## src/rtl/pipe_hazard_ctrl.sv

```systemverilog
// Pipeline hazard controller: tracks post-ID stages in a shadow shift register and
// generates stall, bubble, flush, memory-wait and operand forwarding controls.
module pipe_hazard_ctrl #(
    parameter int REG_W  = 4,
    parameter int DEPTH  = 3,
    parameter int FWD_EN = 1,
    parameter int CNT_W  = 8
) (
    input  logic             clk,
    input  logic             rst,
    input  logic             id_valid,
    input  logic [REG_W-1:0] id_rn,
    input  logic [REG_W-1:0] id_rdm,
    input  logic             id_uses_rn,
    input  logic             id_two_src,
    input  logic             id_wb_en,
    input  logic             id_mem_read,
    input  logic             id_mem_write,
    input  logic [REG_W-1:0] id_dest,
    input  logic             branch_taken,
    input  logic             mem_ready,
    output logic             freeze_if,
    output logic             bubble_ex,
    output logic             flush,
    output logic             mem_stall,
    output logic [1:0]       fwd_sel_rn,
    output logic [1:0]       fwd_sel_rdm,
    output logic [DEPTH-1:0] stage_valid,
    output logic [CNT_W-1:0] stall_count
);

    logic [DEPTH-1:0]            sh_valid, sh_wb, sh_mr, sh_mw;
    logic [DEPTH-1:0][REG_W-1:0] sh_dest;
    logic [DEPTH-1:0]            match_rn, match_rdm;
    logic                        live_rn, live_rdm, hazard, mem_wait, load0;
    logic                        unused_ok;

    assign live_rn  = id_valid & id_uses_rn;
    assign live_rdm = id_valid & id_two_src;

    for (genvar i = 0; i < DEPTH; i++) begin : g_match
        assign match_rn[i]  = sh_valid[i] & sh_wb[i] & live_rn  & (sh_dest[i] == id_rn);
        assign match_rdm[i] = sh_valid[i] & sh_wb[i] & live_rdm & (sh_dest[i] == id_rdm);
    end

    // With forwarding only a load in EX is unresolvable; otherwise every
    // in-flight writer except WB (which writes before the read) blocks issue.
    if (FWD_EN != 0) begin : g_hz_fwd
        assign hazard = (match_rn[0] | match_rdm[0]) & sh_mr[0];
    end else begin : g_hz_stall
        assign hazard = |(match_rn[DEPTH-2:0] | match_rdm[DEPTH-2:0]);
    end

    assign mem_wait  = sh_valid[1] & (sh_mr[1] | sh_mw[1]) & ~mem_ready;
    assign mem_stall = rst & mem_wait;
    assign flush     = rst & ~mem_wait & branch_taken;
    assign bubble_ex = rst & ~mem_wait & ~branch_taken & hazard;
    assign freeze_if = mem_stall | bubble_ex;

    assign load0       = id_valid & ~branch_taken & ~hazard;
    assign stage_valid = sh_valid;

    always_ff @(posedge clk) begin
        if (!rst) begin
            sh_valid <= '0;
            sh_wb    <= '0;
            sh_mr    <= '0;
            sh_mw    <= '0;
            sh_dest  <= '0;
        end else if (!mem_wait) begin
            sh_valid <= {sh_valid[DEPTH-2:0], load0};
            sh_wb    <= {sh_wb[DEPTH-2:0], id_wb_en};
            sh_mr    <= {sh_mr[DEPTH-2:0], id_mem_read};
            sh_mw    <= {sh_mw[DEPTH-2:0], id_mem_write};
            sh_dest  <= {sh_dest[DEPTH-2:0], id_dest};
        end
    end

    if (FWD_EN != 0) begin : g_fwd
        logic [1:0] sel_rn_d, sel_rdm_d;
        // EX/MEM result is newer than MEM/WB, so entry 0 wins.
        assign sel_rn_d  = match_rn[0]  ? 2'd1 : (match_rn[1]  ? 2'd2 : 2'd0);
        assign sel_rdm_d = match_rdm[0] ? 2'd1 : (match_rdm[1] ? 2'd2 : 2'd0);

        always_ff @(posedge clk) begin
            if (!rst) begin
                fwd_sel_rn  <= 2'd0;
                fwd_sel_rdm <= 2'd0;
            end else if (!mem_wait) begin
                if (branch_taken || hazard) begin
                    fwd_sel_rn  <= 2'd0;
                    fwd_sel_rdm <= 2'd0;
                end else begin
                    fwd_sel_rn  <= sel_rn_d;
                    fwd_sel_rdm <= sel_rdm_d;
                end
            end
        end
    end else begin : g_nofwd
        assign fwd_sel_rn  = 2'd0;
        assign fwd_sel_rdm = 2'd0;
    end

    always_ff @(posedge clk) begin
        if (!rst)
            stall_count <= '0;
        else if (freeze_if && (stall_count != '1))
            stall_count <= stall_count + CNT_W'(1);
    end

    // Some shadow bits only matter for certain parameter choices.
    assign unused_ok = ^{sh_mr, sh_mw, match_rn, match_rdm};

endmodule
```

## config.mk

```make
export PLATFORM = ihp-sg13g2
export DESIGN_NAME = pipe_hazard_ctrl
export DESIGN_NICKNAME = d
export VERILOG_FILES = /design/src/rtl/pipe_hazard_ctrl.sv
export SDC_FILE = /design/constraint.sdc
export NUM_CORES = 1
export LEC_CHECK = 0
export CORE_MARGIN = 20
export CORE_UTILIZATION = 61
export DETAILED_ROUTE_END_ITERATION = 10
export DONT_BUFFER_PORTS = 1
export HOLD_SLACK_MARGIN = 0.02
export PLACE_DENSITY = 0.8
export SETUP_SLACK_MARGIN = 0.4
export SLEW_MARGIN = 20
export SYNTH_ARGS = -nofsm -noshare
export SYNTH_HDL_FRONTEND = slang
export SYNTH_SLANG_ARGS = --single-unit
```

## constraint.sdc

```tcl
create_clock -name clk -period 1.4 [get_ports clk]
set_clock_uncertainty 0.15 [all_clocks]
set_input_delay 0.14 -clock clk [delete_from_list [all_inputs] [get_ports clk]]
set_output_delay 0.14 -clock clk [all_outputs]
set_load 0.02 [all_outputs]
```

==> results of run 1 <==
## cells in the mapped netlist, drive strengths merged, types with 2 or more instances
cell type and number:
nor3 9, buf 8, nor2 9, and3 4, or3 4, nand2b 5, nand2 37, dfrbpq 29
xor2 14, o21ai 13, nand3 7, nor4 3, a21oi 19, a22oi 4, xnor2 2, inv 10
nand4 2, nor2b 3, and2 3
## kinds of logic after synthesis
logic type      after synthesis  synth area share
other cells                   1           0.00244
compound gates               38             0.121
buf+inv                      18            0.0531
flops                        29             0.477
simple gates                 88             0.268
xor+xnor                     16            0.0781
## metrics by stage
| step | cell area (µm²) | util |
|---|---|---|
| after floorplan | 3230 | - |
| after detailed placement | 3240 | 0.725 |
| after CTS | 3970 | 0.888 |
| after global placement | 3240 | 0.725 |
## timing repair
action | CTS
setup buffers | 22
pin swaps | 24
hold buffers | 12
hold endpoints to repair | 18
resized for setup | 31
setup endpoints to repair | 32
==> flow_summary_export.csv, run 1 <==
group,metric,value,unit
status,status,"stopped before the end",
status,stop_stage,"global routing",
status,stop_error,"[ERROR DPL-0033] detailed placement checks failed during check placement.",
logic_synthesis,ys_warn_count,1,
clock_network,cts-buffers-inserted,9,
logic_synthesis,syn_area,2980,µm²
grt,antenna_found_initial,0,
place,dp_slack,0.0166,ns
place,io_buffers,0,
place,place_inst,229,
floorplanning,die_w,110,µm
sta,crit_endpoint,"stall_count[3]$_SDFFE_PN0P_/D",
clock_network,clockBufferDepth,2,
logic_synthesis,synth_area_leaders,"dfrbpq_1, nand2_1, xor2_1, a21oi_1, o21ai_1",
logic_synthesis,synth_top_cell_area_share,0.477,
logic_synthesis,postSynthAreaPerCell,15.7,µm²
floorplanning,row_count,17,
place,dpl.hpwl,4750,µm
place,gp_congestion,0.519,
floorplanning,ios,41,
logic_synthesis,synth_ff_type,"dfrbpq_1",
floorplanning,chipHeight,110,µm
logic_synthesis,ys_seq_elements,29,
grt,grt_max_degree,9,
clock_network,cts-htree-levels,3,
logic_synthesis,ys_types,29,
logic_synthesis,synth_cells,190,
logic_synthesis,ys_seq_area_frac,0.477,
clock_network,cts.sinks,29,
floorplanning,start_util,0.665,
sta,worstEpCategory,"sequential cell input",
logic_synthesis,synth_top_area_cell,"dfrbpq_1",
clock_network,clockRootBuffer,"buf_4",
==> run 2, diff against run 1 <==
Settings changed: CORE_AREA set to 20 20 111 114, CORE_MARGIN 20 to unset, CORE_UTILIZATION 61 to unset, DIE_AREA set to 0 0 131 134, HOLD_SLACK_MARGIN 0.02 to unset, PLACE_DENSITY 0.8 to unset, PLACE_DENSITY_LB_ADDON set to 0.15, SETUP_SLACK_MARGIN 0.4 to unset.
==> run 2 against run 1 <==
Against the previous run:
- the flow now finishes, with violations (setup timing)
- synthesized cell count stayed put
- area after synthesis stayed put
==> flow_summary_export.csv, run 2 <==
group,metric,value,unit
status,status,"finished, violations left",
status,violations,"setup timing",
logic_synthesis,postSynthAreaPerCell,15.7,µm²
clock_network,clockBufferDepth,2,
clock_network,cts-buffers-inserted,9,
routing,drt_iter0_drc,56,
setup_path,crit_fanout,4,
floorplanning,ios,41,
sta,setup_viol_count_final,1,
sta,layout_min_cycle_time,1.40,ns
final_layout,fin_nets,294,
sta,drv_slew,0,
power,p_per_area,452,nW/µm²
final_layout,register_area,1430,µm²
clock_network,cts.sinks,29,
final_layout,drive_above_1_share,0.121,
logic_synthesis,ys_warn_count,1,
power,p_leak,289,nW
sta,drv_fanout,0,
sta,rsz0062_at_grt,"true",
floorplanning,coreArea,8230,µm²
routing,viasPerCell,5.24,
sta,tightest_slew,0.213,ns
place,gp_congestion,0.497,
grt,grt_max_degree,9,
logic_synthesis,syn_area,2980,µm²
final_layout,layout_commonest_cell,"nand2_1",
routing,drc,0,
final_layout,syn2layout_area_growth,27.3,%
floorplanning,die-area,17600,µm²
floorplanning,nWellTaps,0,
setup_path,critPathRequiredTime,1.11,ns
setup_path,cp-start-kind,"register",
logic_synthesis,ys_seq_area_frac,0.477,
routing,vias,1430,
final_layout,n_antenna_cell,0,
logic_synthesis,ys_top_cells_by_count,"nand2_1, dfrbpq_1, a21oi_1",
final_layout,multi_input_area,1400,µm²
setup_path,path_class,"register to output pin",
floorplanning,start_util,0.362,
grt,grt_pass1_wl,9560,µm
place,io_buffers,0,
floorplanning,die_w,131,µm
grt,antenna_found_initial,0,
grt,gr-total-overflow,0,
logic_synthesis,synth_area_leaders,"dfrbpq_1, nand2_1, xor2_1, a21oi_1, o21ai_1",
sta,hold-worst-slack,0.0428,ns
logic_synthesis,synth_top_cell_area_share,0.477,
sta,finalHoldViolations,0,
final_layout,stdcell_area,3790,µm²
routing,wl,6310,µm
grt,grt_usage,0.0530,
power,p_total,1.71,mW
hold_path,hold_path.class,"input pin to register",
final_layout,fill_cells,527,
setup_path,crit_arrival,1.11,ns
final_layout,mostFrequentLayoutCells,"nand2_1, tiehi, buf_1",
clock_network,cts-htree-levels,3,
power,vdd_drop_max,4.96,mV
place,dp_slack,0.0633,ns
clock_network,cts_tree,"built",
logic_synthesis,post-synth-top-count-cell,"nand2_1",
logic_synthesis,ys_types,29,
setup_path,slowest_stage,"dfrbpq_2",
setup_path,critical_path.max_stage_delay,0.21,ns
logic_synthesis,synth_ff_type,"dfrbpq_1",
logic_synthesis,synth_cells,190,
logic_synthesis,synth_top_area_cell,"dfrbpq_1",
clock_network,clockRootBuffer,"buf_4",
setup_path,crit_path_end_kind,"output pin",
clock_network,clock_latency,0.22,ns
sta,max_freq,713,MHz
grt,grt_pass1_vias,1488,
routing,ant_nets,0,
floorplanning,row_count,24,
logic_synthesis,ys_seq_elements,29,
place,dpl.hpwl,4830,µm
floorplanning,chipHeight,134,µm
sta,finalWorstSetupSlack,-0.00251,ns
setup_path,worstPathCellList,"xor2_1 > nor3_2 > a221oi_1 > buf_2 > nor2_2 > buf_8",
final_layout,postLayoutCoreUtil,0.460,
sta,slew_headroom,0.915,
routing,avgRoutedWirePerCell,23.1,µm
place,post_dp_cell_area,3270,µm²
clock_network,path_clk_slew,0.04,ns
run,max_cap_violations,0,
routing,drtPass1Iterations,4,
sta,fin_crit_sh,1.00,
==> run 2: worst paths after layout <==
check / start / endpoint / slack (ns) / cells after the start
max: sh_dest[3] / freeze_if / -0.003 / 6
min: id_rdm[1] / fwd_sel_rdm[1] / 0.04 / 4
max reg2reg: stage_valid[0] / stall_count[2] / 0.04 / 7
min reg2reg: sh_wb[1] / sh_wb[1] / 0.15 / 2
==> run 2: area by class of cell <==
cell class,count,share of cell area
sequential,29,0.378
multi-input combinational,142,0.371
timing repair buffer,51,0.143
tie,29,0.0556
clock buffer,9,0.0345
inverter,10,0.0144
clock inverter,3,0.00431
==> run 2: what timing repair did <==
item / CTS / global route
hold buffers: 14 / 0
gates resized for setup: 12 / 5
setup buffers: 12 / 1
hold endpoints to repair: 21 / 0
pin swaps: 7 / 11
setup endpoints to repair: 3 / 12
==> run 2: critical path: cells and delay by family (launching register included) <==
family	cells	cell delay [ns]
compound gates	1	0.20
xor+xnor	1	0.15
buf+inv	2	0.23
flops	1	0.21
simple gates	2	0.11
==> run 2: kinds of logic after synthesis <==
logic type,synth area share
AOI/OAI and AO/OA,0.121
other,0.00244
buffers and inverters,0.0531
and+or+nand+nor,0.268
xor gates and xnor gates,0.0781
DFF,0.477
==> run 2: per-stage QoR <==
step           setup TNS [ns]  instances
2_1_floorplan               0        218
3_3_place_gp                0        236
3_5_place_dp                0        236
4_1_cts               -0.0304        274
5_1_grt                -0.345        273
6_report             -0.00251        273
==> run 2: layer usage <==
metal	GRT usage	vias up	routed length (µm)
Metal5	0	-	0
Metal1	-	803	-
Metal2	0.137	606	3280
Metal4	0	0	100
Metal3	0.0827	21	2930
==> run 2: power by group <==
group | internal [mW] | switching, mW
sequential | 1.15 | 0.0113
combinational | 0.0564 | 0.0570
clock | 0.241 | 0.202
total | 1.44 | 0.270
(Power assumes the default switching activity.)
==> run 3, diff against run 2 <==
Clock period 1.4 ns to 1.15 ns, I/O delays scaled along.
==> run 3 against run 2 <==
Against the previous run:
- the run still ends with setup timing unresolved
- clock-buffer cell count rose by 4
- critical path depth rose by 1
- first-iteration DRC count rose by 5.4%
- sequential cell count did not move
- register-to-register slack got worse by 0.32 ns
- critical endpoint unchanged
- setup slack got worse by 0.30 ns
- largest power group unchanged
- core utilization rose by 3.4 points
- sequential power rose by 22%
==> flow_summary_export.csv, run 3 (synthesis gave the netlist of run 2 again) <==
group,metric,value,unit
status,status,"finished, violations left",
status,violations,"setup timing",
clock_network,clockBufferDepth,2,
place,place_inst,250,
power,p_leak,278,nW
sta,max_freq,691,MHz
sta,layout_min_cycle_time,1.45,ns
final_layout,n_antenna_cell,0,
grt,grt_pass1_wl,10100,µm
place,dpl.hpwl,4960,µm
routing,viasPerCell,5.15,
run,max_cap_violations,0,
floorplanning,die-area,17600,µm²
clock_network,cts-buffers-inserted,9,
floorplanning,start_util,0.362,
grt,grt_usage,0.0538,
sta,finalWorstSetupSlack,-0.298,ns
floorplanning,nWellTaps,0,
grt,grt_pass1_vias,1577,
sta,fin_crit_sh,1.26,
floorplanning,chipHeight,134,µm
setup_path,crit_arrival,1.18,ns
setup_path,ff2ff_setup_slack,-0.28,ns
sta,setup_viol_count_final,13,
grt,antenna_found_initial,0,
clock_network,cts.sinks,29,
final_layout,layout_commonest_cell,"nand2_1",
clock_network,cts_tree,"built",
setup_path,reg2reg_depth,9,
routing,drc,0,
floorplanning,die_w,131,µm
setup_path,regToRegStartpoint,"stage_valid[0]",
final_layout,drive_above_1_share,0.158,
sta,drv_fanout,0,
setup_path,startpoint,"sh_dest[3]",
routing,wl,6570,µm
grt,grt_max_degree,9,
place,dp_slack,-0.144,ns
setup_path,cp-start-kind,"register",
power,p_total,2.15,mW
final_layout,mostFrequentLayoutCells,"nand2_1, buf_1, tiehi",
floorplanning,ios,41,
floorplanning,row_count,24,
sta,rsz0062_at_grt,"true",
routing,avgRoutedWirePerCell,22.5,µm
clock_network,cts-htree-levels,3,
sta,hold-worst-slack,0.0107,ns
setup_path,path_class,"register to output pin",
routing,drt_iter0_drc,59,
setup_path,crit_path_end,"freeze_if",
setup_path,reg2reg_to,"stall_count[4]",
clock_network,path_clk_slew,0.04,ns
final_layout,final_cells,292,
setup_path,crit_path_end_kind,"output pin",
power,vdd_drop_max,5.06,mV
final_layout,fin_nets,309,
final_layout,postLayoutCoreUtil,0.494,
place,io_buffers,0,
routing,drtPass1Iterations,4,
clock_network,clockRootBuffer,"buf_4",
grt,gr-total-overflow,0,
final_layout,syn2layout_area_growth,36.7,%
sta,slew_headroom,0.917,
routing,vias,1505,
floorplanning,coreArea,8230,µm²
place,gp_congestion,0.483,
sta,finalHoldViolations,0,
power,p_per_area,529,nW/µm²
setup_path,critPathRequiredTime,0.88,ns
sta,tightest_slew,0.208,ns
clock_network,clock_latency,0.22,ns
hold_path,hold_path.class,"input pin to register",
sta,drv_slew,0,
routing,ant_nets,0,
setup_path,crit_fanout,3,
-- run 3: cell type report --
class	count	area (µm²)
fill	504	4160
sequential	29	1430
multi-input combinational	142	1400
timing repair buffer	66	791
tie	29	210
clock buffer	13	160
inverter	10	54.4
clock inverter	3	16.3
-- run 3: timing repair --
| item | CTS | global route |
|---|---|---|
| pin swaps | 8 | 7 |
| setup endpoints to repair | 24 | 31 |
| resized for setup | 14 | 11 |
| setup buffers | 7 | 5 |
| endpoints found under the hold margin | 20 | 0 |
| hold buffers | 16 | 0 |
-- run 3: report_power, final --
group	total, mW	internal (mW)	switching (mW)
Clock	0.592	0.332	0.259
Combinational	0.151	0.0782	0.0731
Sequential	1.41	1.39	0.0132
Total	2.15	1.80	0.346
-- run 3: stage by stage --
stage               TNS [ns]  area (µm²)
floorplan             -0.154        3180
global placement       -1.16        3430
detailed placement     -1.23        3430
CTS                    -2.92        3990
global route           -3.54        4070
finish                 -2.48        4070
-- run 3: worst min-delay path by stage --
stage / to / cells after the start / startpoint / slack [ns]
finish: fwd_sel_rn[1] / 4 / id_rn[2] / 0.01
global route: fwd_sel_rn[1] / 4 / id_rn[3] / 0.03
CTS: fwd_sel_rn[1] / 4 / id_rn[3] / 0.004
detailed placement: stall_count[5] / 2 / rst / 0.06
global placement: stage_valid[1] / 2 / rst / 0.06
floorplan: stage_valid[1] / 2 / rst / 0.05
-- run 3: critical path, stage by stage, from the launching register on --
cell and delay (ns):
dfrbpq_2 0.20, xor2_1 0.17, nor3_2 0.06, a221oi_1 0.21
buf_8 0.13, buf_8 0.07, nor2_2 0.03, buf_8 0.09
-- run 3: per-layer routing --
metal | global-route usage | wire [µm]
Metal3 | 0.0833 | 2790
Metal5 | 0 | 0
Metal2 | 0.140 | 3680
Metal4 | 0 | 98
